### config.mk
export PLATFORM = asap7
export DESIGN_NAME = multicycle_ctrl_fsm
export DESIGN_NICKNAME = d
export VERILOG_FILES = /design/src/rtl/multicycle_ctrl_fsm.sv
export SDC_FILE = /design/constraint.sdc
export NUM_CORES = 1
export LEC_CHECK = 0
export ABC_CLOCK_PERIOD_IN_PS = 225
export BUFFER_PORTS_ARGS = -buffer_cell BUFx2_ASAP7_75t_R
export CORE_UTILIZATION = 48
export CORNER = TC
export DETAILED_ROUTE_END_ITERATION = 8
export HOLD_SLACK_MARGIN = 2.0
export PLACE_DENSITY = 0.87
export SYNTH_ARGS = -nofsm -noshare
export SYNTH_HDL_FRONTEND = slang
export SYNTH_SLANG_ARGS = --single-unit
export TNS_END_PERCENT = 100
### constraint.sdc
# times in ps, capacitances in fF
create_clock -name clk -period 225 [get_ports clk]
set_input_delay 22.5 -clock clk [delete_from_list [all_inputs] [get_ports clk]]
set_output_delay 22.5 -clock clk [all_outputs]
set_load 3 [all_outputs]
### src/rtl/multicycle_ctrl_fsm.sv
// rtl/multicycle_ctrl_fsm.sv - multicycle RISC-V control FSM with memory-wait timeout
// Optional trap state on unsupported opcodes: define MULTICYCLE_CTRL_FSM_TRAP_EN.
module multicycle_ctrl_fsm #(
  parameter int MEM_TO_W   = 8,
  parameter int MEM_TO_MAX = 200
) (
  input  logic       clk,
  input  logic       reset,
  input  logic [6:0] op,
  input  logic       mem_ready,
  output logic       MemWrite,
  output logic       RegWrite,
  output logic       IRWrite,
  output logic       AdrSrc,
  output logic       PCUpdate,
  output logic       Branch,
  output logic [1:0] ResultSrc,
  output logic [1:0] ALUSrcA,
  output logic [1:0] ALUSrcB,
  output logic [1:0] ALUOp,
  output logic [2:0] ImmSrc,
  output logic       mem_req,
  output logic       timeout,
  output logic       illegal,
  output logic [3:0] state
);

  typedef enum logic [3:0] {
    S_FETCH    = 4'd0,
    S_DECODE   = 4'd1,
    S_MEMADR   = 4'd2,
    S_MEMREAD  = 4'd3,
    S_MEMWB    = 4'd4,
    S_MEMWRITE = 4'd5,
    S_EXECR    = 4'd6,
    S_ALUWB    = 4'd7,
    S_EXECI    = 4'd8,
    S_JAL      = 4'd9,
    S_BRANCH   = 4'd10,
    S_LUI      = 4'd11,
    S_AUIPC    = 4'd12,
    S_JALR     = 4'd13,
    S_TRAP     = 4'd14,
    S_RSVD     = 4'd15
  } state_t;

  localparam logic [MEM_TO_W-1:0] TO_LIMIT = MEM_TO_W'(MEM_TO_MAX);

  state_t              state_q, state_d;
  logic [MEM_TO_W-1:0] wait_cnt;
  logic                abandon;
  logic                timeout_d;

  // An access is abandoned only if memory is still not ready at the limit.
  assign abandon = (wait_cnt == TO_LIMIT) && !mem_ready;

  always_ff @(posedge clk or posedge reset) begin
    if (reset) state_q <= S_FETCH;
    else       state_q <= state_d;
  end

  always_comb begin
    state_d   = state_q;
    timeout_d = 1'b0;
    MemWrite  = 1'b0;
    RegWrite  = 1'b0;
    IRWrite   = 1'b0;
    AdrSrc    = 1'b0;
    PCUpdate  = 1'b0;
    Branch    = 1'b0;
    ResultSrc = 2'b00;
    ALUSrcA   = 2'b00;
    ALUSrcB   = 2'b00;
    ALUOp     = 2'b00;
    ImmSrc    = 3'b000;
    mem_req   = 1'b0;
    case (state_q)
      S_DECODE: begin
        ALUSrcA = 2'b01;
        ALUSrcB = 2'b01;
        ImmSrc  = (op == 7'b1101111) ? 3'b011 : 3'b010;
        case (op)
          7'b0000011, 7'b0100011: state_d = S_MEMADR;
          7'b0110011:             state_d = S_EXECR;
          7'b0010011:             state_d = S_EXECI;
          7'b1101111:             state_d = S_JAL;
          7'b1100011:             state_d = S_BRANCH;
          7'b0110111:             state_d = S_LUI;
          7'b0010111:             state_d = S_AUIPC;
          7'b1100111:             state_d = S_JALR;
`ifdef MULTICYCLE_CTRL_FSM_TRAP_EN
          default:                state_d = S_TRAP;
`else
          default:                state_d = S_FETCH;
`endif
        endcase
      end
      S_MEMADR: begin
        ALUSrcA = 2'b10;
        ALUSrcB = 2'b01;
        ImmSrc  = op[5] ? 3'b001 : 3'b000;
        state_d = op[5] ? S_MEMWRITE : S_MEMREAD;
      end
      S_MEMREAD: begin
        mem_req = 1'b1;
        AdrSrc  = 1'b1;
        if (mem_ready) state_d = S_MEMWB;
        else if (abandon) begin
          timeout_d = 1'b1;
          state_d   = S_FETCH;
        end
      end
      S_MEMWB: begin
        ResultSrc = 2'b01;
        RegWrite  = 1'b1;
        state_d   = S_FETCH;
      end
      S_MEMWRITE: begin
        mem_req  = 1'b1;
        AdrSrc   = 1'b1;
        ImmSrc   = 3'b001;
        MemWrite = mem_ready;
        if (mem_ready) state_d = S_FETCH;
        else if (abandon) begin
          timeout_d = 1'b1;
          state_d   = S_FETCH;
        end
      end
      S_EXECR: begin
        ALUSrcA = 2'b10;
        ALUOp   = 2'b10;
        state_d = S_ALUWB;
      end
      S_EXECI: begin
        ALUSrcA = 2'b10;
        ALUSrcB = 2'b01;
        ALUOp   = 2'b10;
        state_d = S_ALUWB;
      end
      S_ALUWB: begin
        RegWrite = 1'b1;
        state_d  = S_FETCH;
      end
      S_JAL: begin
        ALUSrcA  = 2'b01;
        ALUSrcB  = 2'b10;
        PCUpdate = 1'b1;
        state_d  = S_ALUWB;
      end
      S_BRANCH: begin
        ALUSrcA = 2'b10;
        ALUOp   = 2'b01;
        ImmSrc  = 3'b010;
        Branch  = 1'b1;
        state_d = S_FETCH;
      end
      S_LUI: begin
        ImmSrc    = 3'b100;
        ResultSrc = 2'b11;
        RegWrite  = 1'b1;
        state_d   = S_FETCH;
      end
      S_AUIPC: begin
        ALUSrcA = 2'b01;
        ALUSrcB = 2'b01;
        ImmSrc  = 3'b100;
        state_d = S_ALUWB;
      end
      S_JALR: begin
        ALUSrcA   = 2'b10;
        ALUSrcB   = 2'b01;
        ResultSrc = 2'b10;
        PCUpdate  = 1'b1;
        state_d   = S_ALUWB;
      end
      S_TRAP: begin
`ifdef MULTICYCLE_CTRL_FSM_TRAP_EN
        state_d = S_TRAP;
`else
        state_d = S_FETCH;
`endif
      end
      default: begin
        // S_FETCH, and the unused encoding which behaves identically.
        mem_req   = 1'b1;
        ALUSrcB   = 2'b10;
        ResultSrc = 2'b10;
        IRWrite   = mem_ready;
        PCUpdate  = mem_ready;
        if (mem_ready) state_d = S_DECODE;
        else if (abandon) begin
          timeout_d = 1'b1;
          state_d   = S_FETCH;
        end
      end
    endcase
  end

  // Any state change (or a timeout re-entering FETCH) starts a fresh wait.
  always_ff @(posedge clk or posedge reset) begin
    if (reset) begin
      wait_cnt <= '0;
    end else if (timeout_d || (state_d != state_q)) begin
      wait_cnt <= '0;
    end else if (mem_req && !mem_ready && (wait_cnt != '1)) begin
      wait_cnt <= wait_cnt + 1'b1;
    end
  end

`ifdef MULTICYCLE_CTRL_FSM_TRAP_EN
  logic illegal_q;

  always_ff @(posedge clk or posedge reset) begin
    if (reset) illegal_q <= 1'b0;
    else if ((state_q == S_DECODE) && (state_d == S_TRAP)) illegal_q <= 1'b1;
  end

  assign illegal = illegal_q;
`else
  assign illegal = 1'b0;
`endif

  assign timeout = timeout_d;
  assign state   = state_q;

endmodule

Yosys cells after proc, flatten, opt, wreduce, memory -nomap -nowiden
Cells that the tools add are included.

word-level totals
  input bits = 10
  bits in registers = 12
  output and inout bits = 24
  word-level logic and storage cells = 77

operators by class
  equal/unequal tests = 26
  reduce and logical (&&, ||, !) cells = 22
  muxes and demuxes = 26
  add/subtract/negate cells = 1

operators by type and width
  kind                                                              count
  4-bit case mux with 8 select lines                                1
  4-bit == test (second input constant)                             7
  4-bit case mux with 6 select lines                                1
  12-bit OR reduction                                               2
  7-bit by 6-bit == test with 1-bit output (second input constant)  3
  7-bit == test (second input constant)                             3
  5-bit OR reduction                                                4
  4-bit by 3-bit == test with 1-bit output (second input constant)  4
  4-bit 2-to-1 mux                                                  4
  8-bit 2-to-1 mux                                                  2
  3-bit case mux with 5 select lines                                1
  7-bit by 5-bit == test with 1-bit output (second input constant)  2
  14-bit OR reduction                                               1
  2-bit case mux with 2 select lines                                3
  1-bit 2-to-1 mux                                                  11
  11-bit OR reduction                                               1
  2-bit OR reduction                                                5
  8-bit by 1-bit adder with 8-bit output (second input constant)    1
  4-bit by 2-bit == test with 1-bit output (second input constant)  2
  8-bit == test (second input constant)                             1
  8-bit != test (second input constant)                             1
  8-bit OR reduction                                                1
  7-bit by 2-bit == test with 1-bit output (second input constant)  1
  2-bit case mux with 3 select lines                                1
  9 further kinds                                                   12

Depth between registers and ports, before layout
Gate-level depths: netlist (run 1).

  word-level depth = 8
  depth in mapped cells = 7
  gate-level depth less buffers = 5

Worst setup path after synthesis (run 1)
OpenSTA, ideal clock, no wires.

  path kind = register to register
  start = register wait_cnt[1]
  end = register wait_cnt[3]
  path slack = -32.6 ps
  cell stages (with the launch flop) = 7
  setup time = 18.7 ps
  data arrival time = 238.9 ps
  buffers on the path = 1
  required time = 206.3 ps
  period minus slack after synthesis = 257.6 ps
  path through = DFFASRHQNx1 -> OR5x1 -> BUFx3 -> NOR2x1 -> OR4x1 -> XNOR2x2 -> AND2x2

between the ends
  longest elaborated chain between the ends = 8
  elaborated cells between the ends (all ways) = 18
  classes of those cells = add/sub: 1; eq/ne: 3; mux: 10; reduce/logical: 4

ends and longest elaborated chain
  element                                                        RTL line       RTL
  start: declaration                                             50             logic [MEM_TO_W-1:0] wait_cnt;
  start signal: assignment                                       206            wait_cnt <= wait_cnt + 1'b1;
  8-bit == test                                                  55             assign abandon = (wait_cnt == TO_LIMIT) && !mem_ready;
  1-bit logical AND                                              55
  4-bit 2-to-1 mux                                               108, 124, 191
  4-bit 2-to-1 mux (on tied branches)                            190, 107, 123
  4-bit case mux with 6 select lines                             77             case (state_q)
  4-bit != test                                                  203            end else if (timeout_d || (state_d != state_q)) begin
  1-bit logical OR                                               203
  8-bit 2-to-1 mux / 2-bit nonzero test (equally long branches)  --

Several ways; a longest one is shown, not always the timed one. The select of a mux whose other input is x is not followed.
A chain may end at the register's enable or synchronous reset.

Worst setup path after layout (run 1)
  start = register state_q[0] (netlist: state[0])
  end = output ALUSrcB[1]

between the ends
  longest elaborated chain between the ends = 3
  elaborated cells between the ends (all ways) = 16
  classes of those cells = eq/ne: 13; mux: 1; reduce/logical: 2

ends and longest elaborated chain
  element                                                                    RTL line  RTL
  start: declaration                                                         49        state_t state_q, state_d;
  start signal: assignment                                                   59        else state_q <= state_d;
  4-bit == test (tied with other cells)                                      77
  8-bit OR reduction (no line) / 5-bit OR reduction (equally long branches)  --
  2-bit case mux with 2 select lines (*)                                     77
  end: declaration                                                           19        output logic [1:0] ALUSrcB,

Mark *: on every way between the ends. The rest lies on a longest branch, timed or not.

==> results of run 1 <==
Yosys cell counts (4+ instances only):
master and number:
AND4x1 5, INVx1 14, NAND2x1 6, OA21x2 9
AND2x2 13, OR3x1 5, DFFASRHQNx1 12, AO21x1 13
BUFx2 7, NOR2x1 4, OA211x2 4, AO32x1 5
AND3x1 17
power breakdown:
part | internal (mW) | switching [mW] | total (mW)
Sequential | 0.0549 | 0.00603 | 0.0610
Clock | 0.0284 | 0.0211 | 0.0495
Combinational | 0.277 | 0.219 | 0.497
how the worst min path moves through the flow:
| stage | end | startpoint | slack (ps) | depth (start not counted) |
|---|---|---|---|---|
| final | wait_cnt[5] | reset | 17 | 3 |
| after CTS | wait_cnt[5] | reset | 16 | 3 |
| after global routing | wait_cnt[5] | reset | 16 | 3 |
| after detailed placement | wait_cnt[6] | reset | 49 | 2 |
| after global placement | wait_cnt[6] | reset | 47 | 2 |
| after floorplan | state[0] | reset | 26 | 1 |
stage by stage:
stage / setup TNS (ps) / power, mW / cells / utilization / hold WS, ps
global placement: -91.36 / 0.4263 / 254 / 0.7025 / 47.08
finish: -1287 / 0.6071 / 272 / 0.8152 / 16.88
floorplan: -144.4 / 0.3041 / 154 / - / 26.10
global route: -1497 / 0.6234 / 272 / 0.8152 / 15.61
detailed placement: -157.1 / 0.4323 / 254 / 0.7025 / 48.59
CTS: -1102 / 0.5935 / 271 / 0.8117 / 16.28
repair_timing:
item / CTS / global route
endpoints found under the setup margin: 33 / 34
hold buffers: 1 / 0
pin swaps: 17 / 2
hold endpoints to repair: 12 / 0
gates resized for setup: 62 / 3
setup buffers: 12 / 2
worst max-delay path, cell delays in order, from the launching register on:
cell and delay (ps):
DFFASRHQNx1 64, BUFx3 31, BUFx4f 27, XNOR2x2 36, AO32x1 31, BUFx2 24
kinds of logic (layout without fill, tap and decap cells):
| family | count (synthesis) | in the layout | synth area share |
|---|---|---|---|
| and+or+nand+nor | 61 | 61 | 0.3434 |
| adders and majority gates | 1 | 1 | 0.007745 |
| DFF | 12 | 12 | 0.2685 |
| other | 2 | 13 | 0.005164 |
| AOI/OAI and AO/OA | 38 | 38 | 0.2401 |
| xor gates and xnor gates | 4 | 4 | 0.03787 |
| buffers and inverters | 25 | 101 | 0.09725 |
per-layer routing:
| layer | global-route usage | vias up |
|---|---|---|
| M1 | - | 669 |
| M2 | 0.2014 | 938 |
| M3 | 0.2358 | 166 |
| M4 | 0.02755 | 31 |
| M5 | 0.04000 | 0 |
| M6 | 0 | 0 |
| M7 | 0 | - |
state kept, by name, summed over array words and instances (netlist names):
signal and cells:
wait_cnt 8, state 4
cells in the final DEF (no fill, tap or decap), types with 2 or more instances in the layout:
master / instances
BUFx3: 43
NOR2x2: 3
AND3x1: 16
AO32x1: 5
BUFx2: 20
OR4x1: 3
AO21x1: 13
AND4x1: 5
OA21x2: 9
AND2x2: 7
OR3x1: 5
OR2x2: 3
INVx3: 2
TIEHIx1: 12
AND2x4: 6
OAI21x1: 3
NAND2x1: 5
XNOR2x2: 3
OA211x2: 4
DFFASRHQNx1: 12
INVx1: 9
AO221x1: 2
BUFx6f: 22
area by class of cell:
| cell class | instances | area share |
|---|---|---|
| inverters | 14 | 0.02894 |
| clock buffers | 4 | 0.01447 |
| tie cells | 13 | 0.02090 |
| flip-flops and latches | 12 | 0.1672 |
| repair buffers | 83 | 0.3060 |
| well taps | 42 | 0.04502 |
| multi-input cells | 104 | 0.4175 |
==> results.cfg, run 1 <==
[synthesis]
ys_warn_count = 1
synth_seq_area_share = 0.2685
synth_top_area_frac = 0.2685
synthCells = 143
yosys.area.top_type = DFFASRHQNx1
syn_avg_cell_area_sq_um = 0.1185
synth-seq-cells = 12
async_flop_share = 1.000
synthFlopType = DFFASRHQNx1
netlist_top_cells_area = DFFASRHQNx1 (27%), AND3x1 (8.8%), AND2x2 (6.7%)
synth_area_sq_um = 16.94
synth.distinct_cells = 31

[power]
power_density_nw_per_um2 = 22320
p_leak_nw = 29.97
irDropWorstVdd_mv = 13.74

[setup_path]
r2r-start = state[0]
end_kind = output port
r2r_slack_ps = -48
cp-startpoint = state[0]
critPathKind = flip-flop to output port
cp_max_fo = 9
arrival_ps = 258
start_kind = flip-flop
setup.worst_path.end = ALUSrcB[1]
worst-r2r-cell-count = 9
critical_path_required_ps = 203
r2r_end = state[0]

[route]
m3WireLength_microns = 269
antenna_left = 0
top_layer = M5
dr_wl_m4_microns = 58
wirelength_microns = 512
firstDrtPassIters = 3
viasPerCell = 6.632
drt_iter0_markers = 20
wire_per_inst_microns = 1.882
vias = 1804
wl_m2_microns = 160
drc_errors = 0

[layout]
fin_nets = 241
areaGrowthSynthToFinish_pct = 60.58
drive_gt1_frac = 0.5783
fillers = 121
seq_area_sq_um = 4.549
finish.instance_area_sq_um = 27.21
multi_input_area_sq_um = 11.36
insertedDiodeCount = 0

[cts]
cts.reportedPaths.clkPinSlew_ps = 23
clock-root-buffer = BUFx2
cts_buffers = 3
cts.sinks = 12
h-tree-depth = 1
clock_latency_ps = 42
ctsLongestPathBuffers = 2
cts_tree = done

[place]
dp_slack_ps = -15.69
gp_congestion = 0.5063
port_buffers = 32
dpl-instance-area_sq_um = 23.44
dp.final_hpwl_microns = 333.5

[die]
die_area_sq_um = 63.06
dieHeight_microns = 7.941
std_cell_rows = 21
die_w_microns = 7.941
start_util = 0.5076
core-area_sq_um = 33.37
io_pins = 34

[sta]
fin_crit_ps = 280.4
fin_skew_ps = 3.491
slew-limit-headroom = 0.6711
setup_slack_ps = -55.42
hold_viol = 0
slew_violations = 0
max_freq_mhz = 3566
worstMarginPinSlew_ps = 105.2
period_share = 1.246
setup_viol = 33
rsz0062_at_grt = true

[global_route]
grt_pass1_wl_microns = 792
grt.overflow.total = 0
first_global_vias = 1707
grt_max_degree = 13
track_usage = 0.1046

[outcome]
outcome = complete, but fails checks
violations = negative setup slack

[hold_path]
hp-class = input port to asynchronous set/reset pin

[flow_run]
cap_violations = 0
(Power assumes the default switching activity.)
==> run 2, diff against run 1 <==
CTS_BUF_LIST = BUFx8_ASAP7_75t_R BUFx16f_ASAP7_75t_R   (was unset)
==> results.cfg, run 2 (synthesis gave the netlist of run 1 again) <==
[die]
die_w_microns = 7.941
std_cell_rows = 21
die_area_sq_um = 63.06
io_pins = 34
core-area_sq_um = 33.37
start_util = 0.5076
dieHeight_microns = 7.941

[route]
wl_m2_microns = 176
firstDrtPassIters = 2
dr_wl_m4_microns = 60
m3WireLength_microns = 286
wire_per_inst_microns = 2.026
drt_iter0_markers = 58
wirelength_microns = 547
antenna_left = 0
drc_errors = 0
viasPerCell = 6.911
vias = 1866

[setup_path]
r2r_end = wait_cnt[4]
r2r-start = state[0]
worst-r2r-cell-count = 7
critical_path_required_ps = 203
cp-startpoint = state[0]
critPathKind = flip-flop to output port
start_kind = flip-flop
setup.worst_path.end = timeout
arrival_ps = 259
r2r_slack_ps = -50
cp_max_fo = 2
end_kind = output port

[global_route]
track_usage = 0.1029
grt_pass1_wl_microns = 794
grt_max_degree = 13
grt.overflow.total = 0
first_global_vias = 1711

[cts]
ctsLongestPathBuffers = 2
cts_buffers = 3
h-tree-depth = 1
ctsHoldBuffers = 0
cts.reportedPaths.clkPinSlew_ps = 12
cts_tree = done
clock_latency_ps = 43
clock-root-buffer = BUFx8
cts.sinks = 12

[power]
power_uw = 652.9
irDropWorstVdd_mv = 15.26
power_density_nw_per_um2 = 23680
p_leak_nw = 30.67

[outcome]
outcome = complete, but fails checks
violations = negative setup slack

[place]
gp_congestion = 0.5063
dp.final_hpwl_microns = 333.5
dp_slack_ps = -15.69
port_buffers = 32
dpl-instance-area_sq_um = 23.44
post-place-cells = 254

[sta]
fin_skew_ps = 1.440
period_share = 1.252
max_freq_mhz = 3551
setup_viol = 33
slew_violations = 0
rsz0062_at_grt = true
worstMarginPinSlew_ps = 101.3
holdWs_ps = 1.772
fin_crit_ps = 281.6
hold_viol = 0
finalSetupTns_ps = -1280
setup_slack_ps = -56.65
slew-limit-headroom = 0.6836

[layout]
insertedDiodeCount = 0
drive_gt1_frac = 0.5746
final_common_cell = BUFx3
largest_register_ffs = 8
finish.instance_area_sq_um = 27.57
regMostFlops = wait_cnt
areaGrowthSynthToFinish_pct = 62.74
fillers = 133
fin_nets = 239
fin_util = 0.8261
final_cell_mix = BUFx3 (45), BUFx6f (24), AND3x1 (16), AO21x1 (13)
final_cell_count_no_fill = 270

[hold_path]
hp-class = input port to asynchronous set/reset pin

[flow_run]
cap_violations = 0
## run 2: cell count changes in the layout (fill, tap and decap cells not counted), sizes merged
cell	previous run	this run
BUF	87	85
## run 2: worst min path at each step
stage	from	endpoint	depth (start not counted)
floorplan	reset	state[0]	1
global placement	reset	wait_cnt[6]	2
detailed placement	reset	wait_cnt[6]	2
CTS	reset	wait_cnt[5]	2
global route	reset	wait_cnt[5]	2
finish	reset	wait_cnt[5]	2
## run 2: worst max-delay path, stage by stage (launching register included)
cell,delay [ps]
DFFASRHQNx1,66
BUFx3,26
XNOR2x2,34
NAND3x2,13
BUFx6f,19
NAND2x2,10
AND3x1,26
BUFx3,21
## run 2: repair_timing
action / CTS / global route
pin swaps: 11 / 12
gates resized for setup: 47 / 25
setup buffers: 11 / 2
endpoints found under the setup margin: 33 / 33
## run 2: final cells by class
| cell class | count | area, sq um | share of cell area |
|---|---|---|---|
| Multi-Input combinational cell | 104 | 11.42 | 0.4141 |
| Timing Repair Buffer | 81 | 8.354 | 0.3030 |
| Sequential cell | 12 | 4.549 | 0.1650 |
| Tap cell | 42 | 1.225 | 0.04442 |
| Inverter | 14 | 0.7582 | 0.02750 |
| Clock buffer | 4 | 0.6998 | 0.02538 |
| Tie cell | 13 | 0.5686 | 0.02062 |
## run 2: where the power goes
group,internal [mW],switching [mW],total (mW)
registers,0.0554,0.00669,0.0621
clock network,0.0599,0.0220,0.0819
logic,0.287,0.222,0.509
## run 2: per-layer routing
metal / GRT usage / share of wire / vias up
M5: 0.03071 / 0.044 / 0
M6: 0 / 0 / 0
M2: 0.2100 / 0.32 / 985
M1: - / - / 664
M7: 0 / 0 / -
M3: 0.2253 / 0.52 / 187
M4: 0.03099 / 0.11 / 30
==> run 3, diff against run 2 <==
CELL_PAD_IN_SITES_DETAIL_PLACEMENT = 1   (was unset)
CELL_PAD_IN_SITES_GLOBAL_PLACEMENT = 1   (was unset)
CORE_UTILIZATION = 36   (was 48)
PLACE_DENSITY = 0.86   (was 0.87)
==> results.cfg, run 3 (synthesis gave the netlist of run 1 again) <==
[setup_path]
r2r-start = state[1]
critPathKind = flip-flop to output port
end_kind = output port
cp_max_fo = 10
critical_path_required_ps = 203
start_kind = flip-flop
arrival_ps = 257
cp-startpoint = state[1]

[die]
std_cell_rows = 25
dieHeight_microns = 8.860
start_util = 0.3689
io_pins = 34
die_area_sq_um = 78.50
die_w_microns = 8.860
core-area_sq_um = 45.93

[power]
power_density_nw_per_um2 = 22530
p_leak_nw = 30.94
power_frac_comb = 0.794
cell_internal_pwr_uw = 379.4
p_seq_frac = 0.099
irDropWorstVdd_mv = 4.156
p_sw_frac = 0.3941
p_sw_uw = 246.8
p_clk_frac = 0.107

[sta]
setup_viol = 32
fin_skew_ps = 1.485
slew_violations = 0
rsz0062_at_grt = true
worstMarginPinSlew_ps = 101.7
hold_viol = 0
slew-limit-headroom = 0.6821
fin_crit_ps = 279.3
setup_slack_ps = -54.35
period_share = 1.242
holdWs_ps = 2.219
max_freq_mhz = 3580

[layout]
areaGrowthSynthToFinish_pct = 64.03
fin_nets = 241
final_cell_count_no_fill = 279
drive_gt1_frac = 0.5677
final_cell_mix = BUFx3 (46), BUFx6f (24), AND3x1 (16), AO21x1 (13)
final_common_cell = BUFx3
fillers = 341
largest_register_ffs = 8
fin_util = 0.6051
regMostFlops = wait_cnt
insertedDiodeCount = 0

[cts]
cts.sinks = 12
cts.reportedPaths.clkPinSlew_ps = 12
clock-root-buffer = BUFx8
clock_latency_ps = 43
cts_tree = done
ctsLongestPathBuffers = 2
cts_buffers = 3
h-tree-depth = 1

[place]
port_buffers = 32
dp.final_hpwl_microns = 347.5
post-place-cells = 257
gp_congestion = 0.5077

[route]
firstDrtPassIters = 2
vias = 1824
antenna_left = 0
viasPerCell = 6.538
wirelength_microns = 549
wire_per_inst_microns = 1.968
drc_errors = 0
drt_iter0_markers = 23

[global_route]
grt_pass1_wl_microns = 844
first_global_vias = 1751
track_usage = 0.08548
grt_max_degree = 13
grt.overflow.total = 0

[flow_run]
cap_violations = 0

[hold_path]
hp-class = input port to asynchronous set/reset pin

[outcome]
violations = negative setup slack
outcome = complete, but fails checks
run 3: cell type report:
class	count	area, sq um	share of cell area
Sequential cell	12	4.549	0.1637
Multi-Input combinational cell	104	11.36	0.4087
Tap cell	50	1.458	0.05247
Inverter	14	0.7727	0.02781
Tie cell	13	0.5686	0.02046
Clock buffer	3	0.5249	0.01889
Timing Repair Buffer	83	8.558	0.3080
run 3: per-stage QoR:
stage / setup slack, ps / power [mW] / area [sq um] / setup TNS (ps)
final: -54.35 / 0.6262 / 27.79 / -1229
after global routing: -61.56 / 0.6449 / 27.79 / -1454
after CTS: -51.44 / 0.5637 / 26.21 / -1071
after detailed placement: -18.86 / 0.4127 / 23.12 / -229.0
after global placement: -17.06 / 0.4096 / 23.12 / -200.3
after floorplan: -25.70 / 0.3041 / 17.58 / -144.4
run 3: power by group through the flow:
stage                     clock [mW]  sequential, mW  combinational [mW]
after floorplan                    0          0.0683               0.236
after global placement             0          0.0652               0.344
after detailed placement           0          0.0655               0.347
after CTS                     0.0666          0.0636               0.433
after global routing          0.0695          0.0627               0.513
final                         0.0670          0.0620               0.497
run 3: critical path, cell delays in order, from the launching register on:
cell,delay [ps]
DFFASRHQNx1,59
BUFx3,32
INVx2,22
AND2x4,26
AO21x1,21
AO32x1,29
BUFx3,22
run 3: timing repair:
action                                  CTS  global route
cloned                                    0             0
endpoints found under the hold margin     0             0
hold buffers                              0             0
setup buffers                            11             9
endpoints found under the setup margin   33            33
resized for setup                        51            19
pin swaps                                19            16
run 3: final timing paths:
path | end | slack (ps) | depth (start not counted)
setup / recovery | ALUSrcA[1] | -54 | 6
setup reg to reg | wait_cnt[4] | -53 | 7
min in group clk | state[3] | 26 | 3
hold reg to reg | wait_cnt[2] | 87 | 2
hold / removal | state[3] | 2 | 2
max in group asynchronous | wait_cnt[5] | 202 | 2
run 3: per-layer routing:
metal  wire (microns)  global-route usage  vias to the layer above
M5                 22             0.02159                        0
M2                198              0.1779                     1026
M7                  0                   0                        -
M1                  -                   -                      667
M6                  0                   0                        0
M3                290              0.1910                      105
M4                 38             0.01797                       26
